**src/rtl/trng_cipher_pkg.sv**
```systemverilog
// Shared cipher definitions for the TRNG whitening encryptor and its decryptor.
// Both directions use the same round key schedule and constants from here.
package trng_cipher_pkg;

    localparam int          ROUNDS = 12;
    localparam logic [31:0] DELTA  = 32'h9E3779B9;
    localparam int          ROT    = 5;

    // Key byte XOR round index, replicated across the word.
    function automatic logic [31:0] round_key(input logic [7:0] k, input int r);
        logic [7:0] b;
        b = k ^ r[7:0];
        return {4{b}};
    endfunction

    // Forward round: rotate-left after key mix, then add DELTA.
    function automatic logic [31:0] fwd_round(input logic [31:0] x, input logic [7:0] k, input int r);
        logic [31:0] t;
        t = x ^ round_key(k, r);
        return ((t << ROT) | (t >> (32 - ROT))) + DELTA;
    endfunction

    // Inverse round: undo the add (mod 2^32), rotate right, then unmix the key.
    function automatic logic [31:0] inv_round(input logic [31:0] y, input logic [7:0] k, input int r);
        logic [31:0] t;
        t = y - DELTA;
        return ((t >> ROT) | (t << (32 - ROT))) ^ round_key(k, r);
    endfunction

endpackage

```
**src/rtl/inv_round_stage.sv**
```systemverilog
// One registered inverse round. The key and valid flag travel with the word so
// every word is decrypted with its own key regardless of what follows it.
module inv_round_stage #(
    parameter int RND = 0
) (
    input  logic        CLK,
    input  logic        RST_N,
    input  logic        adv,
    input  logic [31:0] prev_data,
    input  logic [7:0]  prev_key,
    input  logic        prev_valid,
    output logic [31:0] data,
    output logic [7:0]  key,
    output logic        valid
);
    import trng_cipher_pkg::*;

    // Shift the previous stage in, decrypted by one round, whenever the pipe advances.
    always_ff @(posedge CLK) begin
        if (!RST_N) begin
            data  <= '0;
            key   <= '0;
            valid <= 1'b0;
        end else if (adv) begin
            data  <= inv_round(prev_data, prev_key, RND);
            key   <= prev_key;
            valid <= prev_valid;
        end
    end

endmodule

```
**src/rtl/dec_pipe.sv**
```systemverilog
// 12-round pipelined decryptor with valid/ready handshake. The whole pipe
// advances or stalls as one unit; bubbles are held, never squeezed out, so a
// stall adds exactly one cycle to every in-flight word.
module dec_pipe (
    input  logic        CLK,
    input  logic        RST_N,
    input  logic [31:0] D_IN,
    input  logic [7:0]  K_IN,
    input  logic        IN_VALID,
    output logic        IN_READY,
    output logic [31:0] D_OUT,
    output logic        OUT_VALID,
    input  logic        OUT_READY,
    output logic        BUSY
);
    import trng_cipher_pkg::*;

    // Index 0 is the input stage; index j+1 is round stage j.
    logic [31:0] chain_data  [0:ROUNDS];
    logic [7:0]  chain_key   [0:ROUNDS];
    logic        chain_valid [0:ROUNDS];

    logic        adv;
    logic [7:0]  unused_last_key;

    // Advance whenever the output slot is empty or being drained this cycle.
    always_comb begin
        adv      = !chain_valid[ROUNDS] || OUT_READY;
        IN_READY = adv;
    end

    // Input stage: capture the offered word, or a bubble if nothing is accepted.
    // Data/key are only loaded for real words to avoid needless toggling.
    always_ff @(posedge CLK) begin
        if (!RST_N) begin
            chain_data[0]  <= '0;
            chain_key[0]   <= '0;
            chain_valid[0] <= 1'b0;
        end else if (adv) begin
            chain_valid[0] <= IN_VALID;
            if (IN_VALID) begin
                chain_data[0] <= D_IN;
                chain_key[0]  <= K_IN;
            end
        end
    end

    // Round stage j undoes encryption round ROUNDS-1-j, last round first.
    for (genvar j = 0; j < ROUNDS; j++) begin : g_round
        inv_round_stage #(
            .RND(ROUNDS - 1 - j)
        ) u_stage (
            .CLK        (CLK),
            .RST_N      (RST_N),
            .adv        (adv),
            .prev_data  (chain_data[j]),
            .prev_key   (chain_key[j]),
            .prev_valid (chain_valid[j]),
            .data       (chain_data[j+1]),
            .key        (chain_key[j+1]),
            .valid      (chain_valid[j+1])
        );
    end

    // The final stage's key has no consumer.
    assign unused_last_key = chain_key[ROUNDS];

    // Output from the last round stage; BUSY is any stage holding a real word.
    always_comb begin
        D_OUT     = chain_data[ROUNDS];
        OUT_VALID = chain_valid[ROUNDS];
        BUSY      = 1'b0;
        for (int i = 0; i <= ROUNDS; i++) begin
            BUSY = BUSY | chain_valid[i];
        end
    end

endmodule
```
**config.mk**
```make
export PLATFORM = asap7
export DESIGN_NAME = dec_pipe
export DESIGN_NICKNAME = d
export VERILOG_FILES = /design/src/rtl/trng_cipher_pkg.sv /design/src/rtl/inv_round_stage.sv /design/src/rtl/dec_pipe.sv
export SDC_FILE = /design/constraint.sdc
export NUM_CORES = 2
export LEC_CHECK = 0
export BUFFER_PORTS_ARGS = -buffer_cell BUFx2_ASAP7_75t_R
export CORE_MARGIN = 2
export CORE_UTILIZATION = 30
export CORNER = TC
export CTS_BUF_LIST = BUFx8_ASAP7_75t_R
export DETAILED_ROUTE_END_ITERATION = 16
export PLACE_DENSITY = 0.56
export REMOVE_ABC_BUFFERS = 1
export SYNTH_ARGS = -nofsm -noshare
export SYNTH_HDL_FRONTEND = slang
export SYNTH_HIERARCHICAL = 1
export SYNTH_MINIMUM_KEEP_SIZE = 0
export SYNTH_SLANG_ARGS = --single-unit
```
**constraint.sdc**
```tcl
# times in ps, capacitances in fF
create_clock -name CLK -period 688 [get_ports CLK]
set_input_delay 137.6 -clock CLK [delete_from_list [all_inputs] [get_ports CLK]]
set_output_delay 137.6 -clock CLK [all_outputs]
set_load 0.5 [all_outputs]
```
Word level (Yosys, flattened, before mapping):

Index checks and enable logic that the tools add are counted.

* add/subtract/negate cells: 12
* bitwise gates (word level): 47
* reduce and logical (&&, ||, !) cells: 3

Operator list (number)
* $or 27x32->32: 12
* $sub 32x32->32 const B: 12
* $xor 32x32->32: 12
* $or 1x1->1: 12
* $not 2->2: 5
* $not 3->3: 2
* $not 1->1: 4
* $reduce_and 2->1: 1
* $logic_not 1->1: 1
* $logic_or 1x1->1: 1

* bits in registers: 525
* input port bits: 44
* output and inout port bits: 35
* word-level logic and storage cells: 100

Longest topological paths before layout:

* word-level depth: 12
* mapped depth: 10
* depth with buffers taken out: 7

Modules after synthesis:

The synthesis kept the hierarchy.

Modules (own cells, without submodules)
* inv_round_stage at g_round[4].u_stage: instances 1, cells an instance 344, area each 43.492 sq um, seq. area each 11.956 sq um
* inv_round_stage at g_round[10].u_stage: instances 1, cells an instance 342, area each 43.448 sq um, seq. area each 11.956 sq um
* inv_round_stage at g_round[5].u_stage: instances 1, cells an instance 337, area each 42.326 sq um, seq. area each 11.956 sq um
* inv_round_stage at g_round[7].u_stage: instances 1, cells an instance 331, area each 42.049 sq um, seq. area each 11.956 sq um
* inv_round_stage at g_round[11].u_stage: instances 1, cells an instance 329, area each 41.976 sq um, seq. area each 11.956 sq um
* inv_round_stage at g_round[0].u_stage: instances 1, cells an instance 325, area each 41.801 sq um, seq. area each 11.956 sq um
* inv_round_stage at g_round[9].u_stage: instances 1, cells an instance 324, area each 40.911 sq um, seq. area each 11.956 sq um
* inv_round_stage at g_round[6].u_stage: instances 1, cells an instance 323, area each 40.678 sq um, seq. area each 11.956 sq um
* inv_round_stage at g_round[3].u_stage: instances 1, cells an instance 320, area each 40.518 sq um, seq. area each 11.956 sq um
* inv_round_stage at g_round[2].u_stage: instances 1, cells an instance 320, area each 40.401 sq um, seq. area each 11.956 sq um
* inv_round_stage at g_round[1].u_stage: instances 1, cells an instance 318, area each 40.285 sq um, seq. area each 11.956 sq um
* inv_round_stage at g_round[8].u_stage: instances 1, cells an instance 315, area each 39.891 sq um, seq. area each 11.956 sq um
* dec_pipe: instances 1, cells an instance 197, area each 30.749 sq um, seq. area each 11.956 sq um

Worst setup path after synthesis:

No wires, ideal clock.

* path type: input port to flip-flop
* start: input OUT_READY
* end: register, netlist name g_round[0].u_stage/data[29]
* setup time: 20.1 ps
* arrival: 444.5 ps
* required time: 667.9 ps
* slack: 223.4 ps
* stages: 9
* path buffers: 4
* cells stage by stage: INVx2 BUFx3 NAND2x1 BUFx2 INVx1 BUFx2 BUFx2 NAND2x1 OA211x2

* longest elaborated chain between the ends: 1

Ends and longest elaborated chain
* start: declaration: RTL line dec_pipe.sv:13 `input logic OUT_READY,`
* $logic_or 1x1->1: RTL line dec_pipe.sv:28 `adv = !chain_valid[ROUNDS] || OUT_READY;`
* via IN_READY: RTL line dec_pipe.sv:10 `output logic IN_READY,`

The timed path passes the listed nets, and every way through them passes these cells.
A chain may end at the register's enable or synchronous reset.

Worst setup path after layout:

* start: register, netlist name g_round[11].u_stage/valid
* end: output BUSY

* longest elaborated chain between the ends: 1

Ends and longest elaborated chain
* $or 1x1->1: RTL line dec_pipe.sv:74 `BUSY = BUSY | chain_valid[i];`
* end: declaration: RTL line dec_pipe.sv:14 `output logic BUSY`

No other way between the ends.

==> flow_results.xml <==
<?xml version="1.0" encoding="UTF-8"?>
<metrics>
  <group name="power_and_ir_drop">
    <metric name="comb_power_share" unit="%">35.2</metric>
    <metric name="power.clock.fraction" unit="%">26.1</metric>
    <metric name="power_switching" unit="mW">0.906</metric>
    <metric name="pwr_density_cell" unit="nW/um2">5490</metric>
    <metric name="power_frac_seq" unit="%">38.7</metric>
    <metric name="vdd.ir_drop.worst" unit="V">0.00148</metric>
    <metric name="power.leakage" unit="nW">476</metric>
    <metric name="switching_share" unit="%">30.3</metric>
    <metric name="power_internal" unit="mW">2.08</metric>
  </group>
  <group name="global_routing">
    <metric name="grt.overflow.total" unit="">0</metric>
    <metric name="groute.usage.overall" unit="%">6.42</metric>
    <metric name="first_pass_grt_wire_length" unit="um">17400</metric>
    <metric name="first_global_vias" unit="">30513</metric>
    <metric name="grt_start_max_net_pins" unit="">93</metric>
  </group>
  <group name="routing">
    <metric name="vias" unit="">34393</metric>
    <metric name="vias_per_cell" unit="">7.66</metric>
    <metric name="per_cell_routed_wire_length" unit="um">2.59</metric>
    <metric name="drtAntennaViolNets" unit="">0</metric>
    <metric name="maxUsedRoutingLayer" unit="">M5</metric>
    <metric name="drt_first_pass_iters" unit="">4</metric>
    <metric name="route.final.wire_length" unit="um">11600</metric>
    <metric name="drc" unit="">0</metric>
    <metric name="drt_iter0_markers" unit="">908</metric>
    <metric name="m4WireLength" unit="um">594</metric>
    <metric name="wl_m3" unit="um">6010</metric>
    <metric name="m2_length" unit="um">4810</metric>
  </group>
  <group name="placement">
    <metric name="dp_cells" unit="">4371</metric>
    <metric name="io_buffers" unit="">78</metric>
    <metric name="hpwl" unit="um">8660</metric>
    <metric name="gp_routability_congestion" unit="">0.564</metric>
    <metric name="dp_slack" unit="ps">142</metric>
  </group>
  <group name="setup_path">
    <metric name="worst_setup_path_type" unit="">reg2out</metric>
    <metric name="crit_path_cell_trace" unit="">INVx2 &gt; BUFx3 &gt; OR4x1 &gt; OR4x1 &gt; BUFx2</metric>
    <metric name="rr_worst_depth" unit="">7</metric>
    <metric name="worst_path_max_stage_delay" unit="ps">67</metric>
    <metric name="timing.critical_path.from_type" unit="">flop</metric>
    <metric name="r2r-start" unit="">g_round[11].u_stage/valid</metric>
    <metric name="r2r_end" unit="">g_round[11].u_stage/data[19]</metric>
    <metric name="critical-path-slowest-cell" unit="">OR4x1</metric>
    <metric name="reg2reg_setup_slack" unit="ps">219</metric>
    <metric name="worst-path-buf-inv" unit="">3</metric>
    <metric name="setup.worst_path.end_class" unit="">primary output</metric>
    <metric name="critPathTopFamily" unit="">simple AND/OR/NAND/NOR gates</metric>
    <metric name="worstPathArrival" unit="ps">381</metric>
    <metric name="crit_required" unit="ps">550</metric>
    <metric name="critical_path.max_fanout" unit="">44</metric>
    <metric name="timing.critical_path.mode_cell" unit="">OR4x1</metric>
  </group>
  <group name="layout">
    <metric name="num_antenna_cells" unit="">0</metric>
    <metric name="fillerInstances" unit="">7908</metric>
    <metric name="drive_gt1_share" unit="%">42.1</metric>
    <metric name="post-route-util" unit="%">31.3</metric>
    <metric name="layout.nets" unit="">4102</metric>
    <metric name="synthToLayoutAreaGrowth" unit="%">3.71</metric>
    <metric name="finish.cell_count_without_fillers" unit="">4491</metric>
  </group>
  <group name="die">
    <metric name="initial_core_util" unit="%">30.2</metric>
    <metric name="core" unit="um2">1740</metric>
    <metric name="design.die.area" unit="um2">2100</metric>
    <metric name="fp-row-count" unit="">154</metric>
    <metric name="die_h" unit="um">45.8</metric>
    <metric name="pin_count" unit="">79</metric>
    <metric name="die_x" unit="um">45.8</metric>
  </group>
  <group name="clock_tree">
    <metric name="tritoncts.num_buffers" unit="">71</metric>
    <metric name="cts.clk_slew.worst_paths" unit="ps">15</metric>
    <metric name="root_buffer" unit="">BUFx8</metric>
    <metric name="cts-htree-levels" unit="">3</metric>
    <metric name="cts_sinks" unit="">525</metric>
    <metric name="post_cts_resized" unit="">0</metric>
    <metric name="cts.path.max_buffers" unit="">3</metric>
    <metric name="cts.hold.buffers_added" unit="">0</metric>
    <metric name="tritoncts" unit="">built</metric>
    <metric name="post_cts_repair_setup_buffers" unit="">0</metric>
    <metric name="clk_latency" unit="ps">96</metric>
  </group>
  <group name="min_path">
    <metric name="hold_end" unit="">g_round[11].u_stage/data[21]</metric>
    <metric name="timing.hold.worst.start" unit="">g_round[11].u_stage/data[21]</metric>
    <metric name="worstHoldPathCells" unit="">1</metric>
    <metric name="worstHoldPathType" unit="">reg2reg</metric>
  </group>
  <group name="timing">
    <metric name="period_share" unit="%">75.4</metric>
    <metric name="timing.final.hold_violations" unit="">0</metric>
    <metric name="final_count_of_pins_violating_max_slew" unit="">0</metric>
    <metric name="tightestPinTransition" unit="ps">238</metric>
    <metric name="post_layout_minimum_cycle_time" unit="ps">519</metric>
    <metric name="timing.clock.skew" unit="ps">8.19</metric>
    <metric name="max_slew_margin" unit="%">25.6</metric>
    <metric name="setup_viol" unit="">0</metric>
    <metric name="fin_ws" unit="ps">169</metric>
    <metric name="max_freq" unit="MHz">1930</metric>
    <metric name="fin_tns_setup" unit="ps">0</metric>
    <metric name="grt_setup_unrepaired" unit="">no</metric>
  </group>
  <group name="yosys">
    <metric name="synth_cells" unit="">4093</metric>
    <metric name="post_synth.cell_area_avg" unit="um2">0.128</metric>
    <metric name="yosys_warnings" unit="">44</metric>
    <metric name="synth.cell_area" unit="um2">524</metric>
  </group>
  <group name="job">
    <metric name="max_capacitance_violation_count" unit="">0</metric>
  </group>
  <group name="status">
    <metric name="outcome" unit="">completed</metric>
  </group>
</metrics>
per-layer routing:
metal | track usage, % | vias up
M7 | 0 | -
M6 | 0 | 0
M5 | 0.984 | 0
M4 | 1.30 | 161
M3 | 13.8 | 1235
M2 | 14.8 | 19279
M1 | - | 13718
layout make-up:
class,count,area [um2],share of cell area [%]
Multi-Input combinational cell,2746,327,60.1
Clock inverter,35,1.97,0.362
Sequential cell,525,153,28.2
Clock buffer,85,14.9,2.74
Timing Repair Buffer,112,9.29,1.71
Tap cell,386,11.3,2.07
Inverter,602,26.6,4.88
stage by stage:
stage	power, mW	area [um2]	hold slack (ps)
2_1_floorplan	2.09	506	50.5
3_3_place_gp	2.23	527	52.3
5_1_grt	3.08	544	53.5
6_report	2.98	544	52.9
4_1_cts	3.00	544	52.8
3_5_place_dp	2.24	527	52.6
sequential cells by signal, summed over array words and instances, names as in the netlist:
signal                 cells
g_round.u_stage/data     384
chain_valid                1
chain_key                  8
chain_data                32
g_round.u_stage/valid     12
g_round.u_stage/key       88
power by group through the flow:
stage	Clock [mW]	Sequential (mW)	Combinational (mW)
after floorplan	0	1.17	0.911
final	0.779	1.16	1.05
after CTS	0.792	1.16	1.05
after detailed placement	0	1.18	1.05
after global routing	0.825	1.16	1.10
after global placement	0	1.18	1.05
worst reg2reg max path: stages, from the launching register on:
cell and delay [ps]:
DFFHQNx1 62, INVx2 19, NAND2x1 65, BUFx6f 62, BUFx3 71, INVx2 73
OR4x1 72, OA211x2 38
placed cells by master, fill, tap and decap left out, types with 6 or more instances in the layout:
cell type,instances
AND2x4,6
OA211x2,404
NOR2x1,101
AND2x2,129
NAND3x1,15
AO221x1,22
AO211x2,51
AND4x2,10
AO21x2,7
DFFHQNx1,525
AO21x1,110
NAND2x1,349
XNOR2x1,30
OR3x1,88
BUFx3,25
AND4x1,87
AOI211x1,20
AND5x1,30
OR2x2,57
BUFx8,86
OA21x2,189
NOR3x1,28
OR4x1,52
INVx2,21
AOI21x1,37
BUFx2,77
OAI21x1,34
AND3x1,199
INVx1,608
XNOR2x2,438
OR5x1,7
BUFx6f,9
XOR2x2,166
AO32x1,28
OA31x2,6
AO31x2,13
worst max path at each step:
stage / start / end / depth (start not counted)
3_3_place_gp: OUT_READY / g_round[11].u_stage/data[19] / 8
3_5_place_dp: OUT_READY / g_round[11].u_stage/data[19] / 8
2_1_floorplan: g_round[11].u_stage/valid / g_round[4].u_stage/data[19] / 6
6_report: g_round[11].u_stage/valid / BUSY / 5
5_1_grt: g_round[11].u_stage/valid / BUSY / 5
4_1_cts: g_round[11].u_stage/valid / BUSY / 5
No activity file was read; power rests on OpenSTA's default activity.
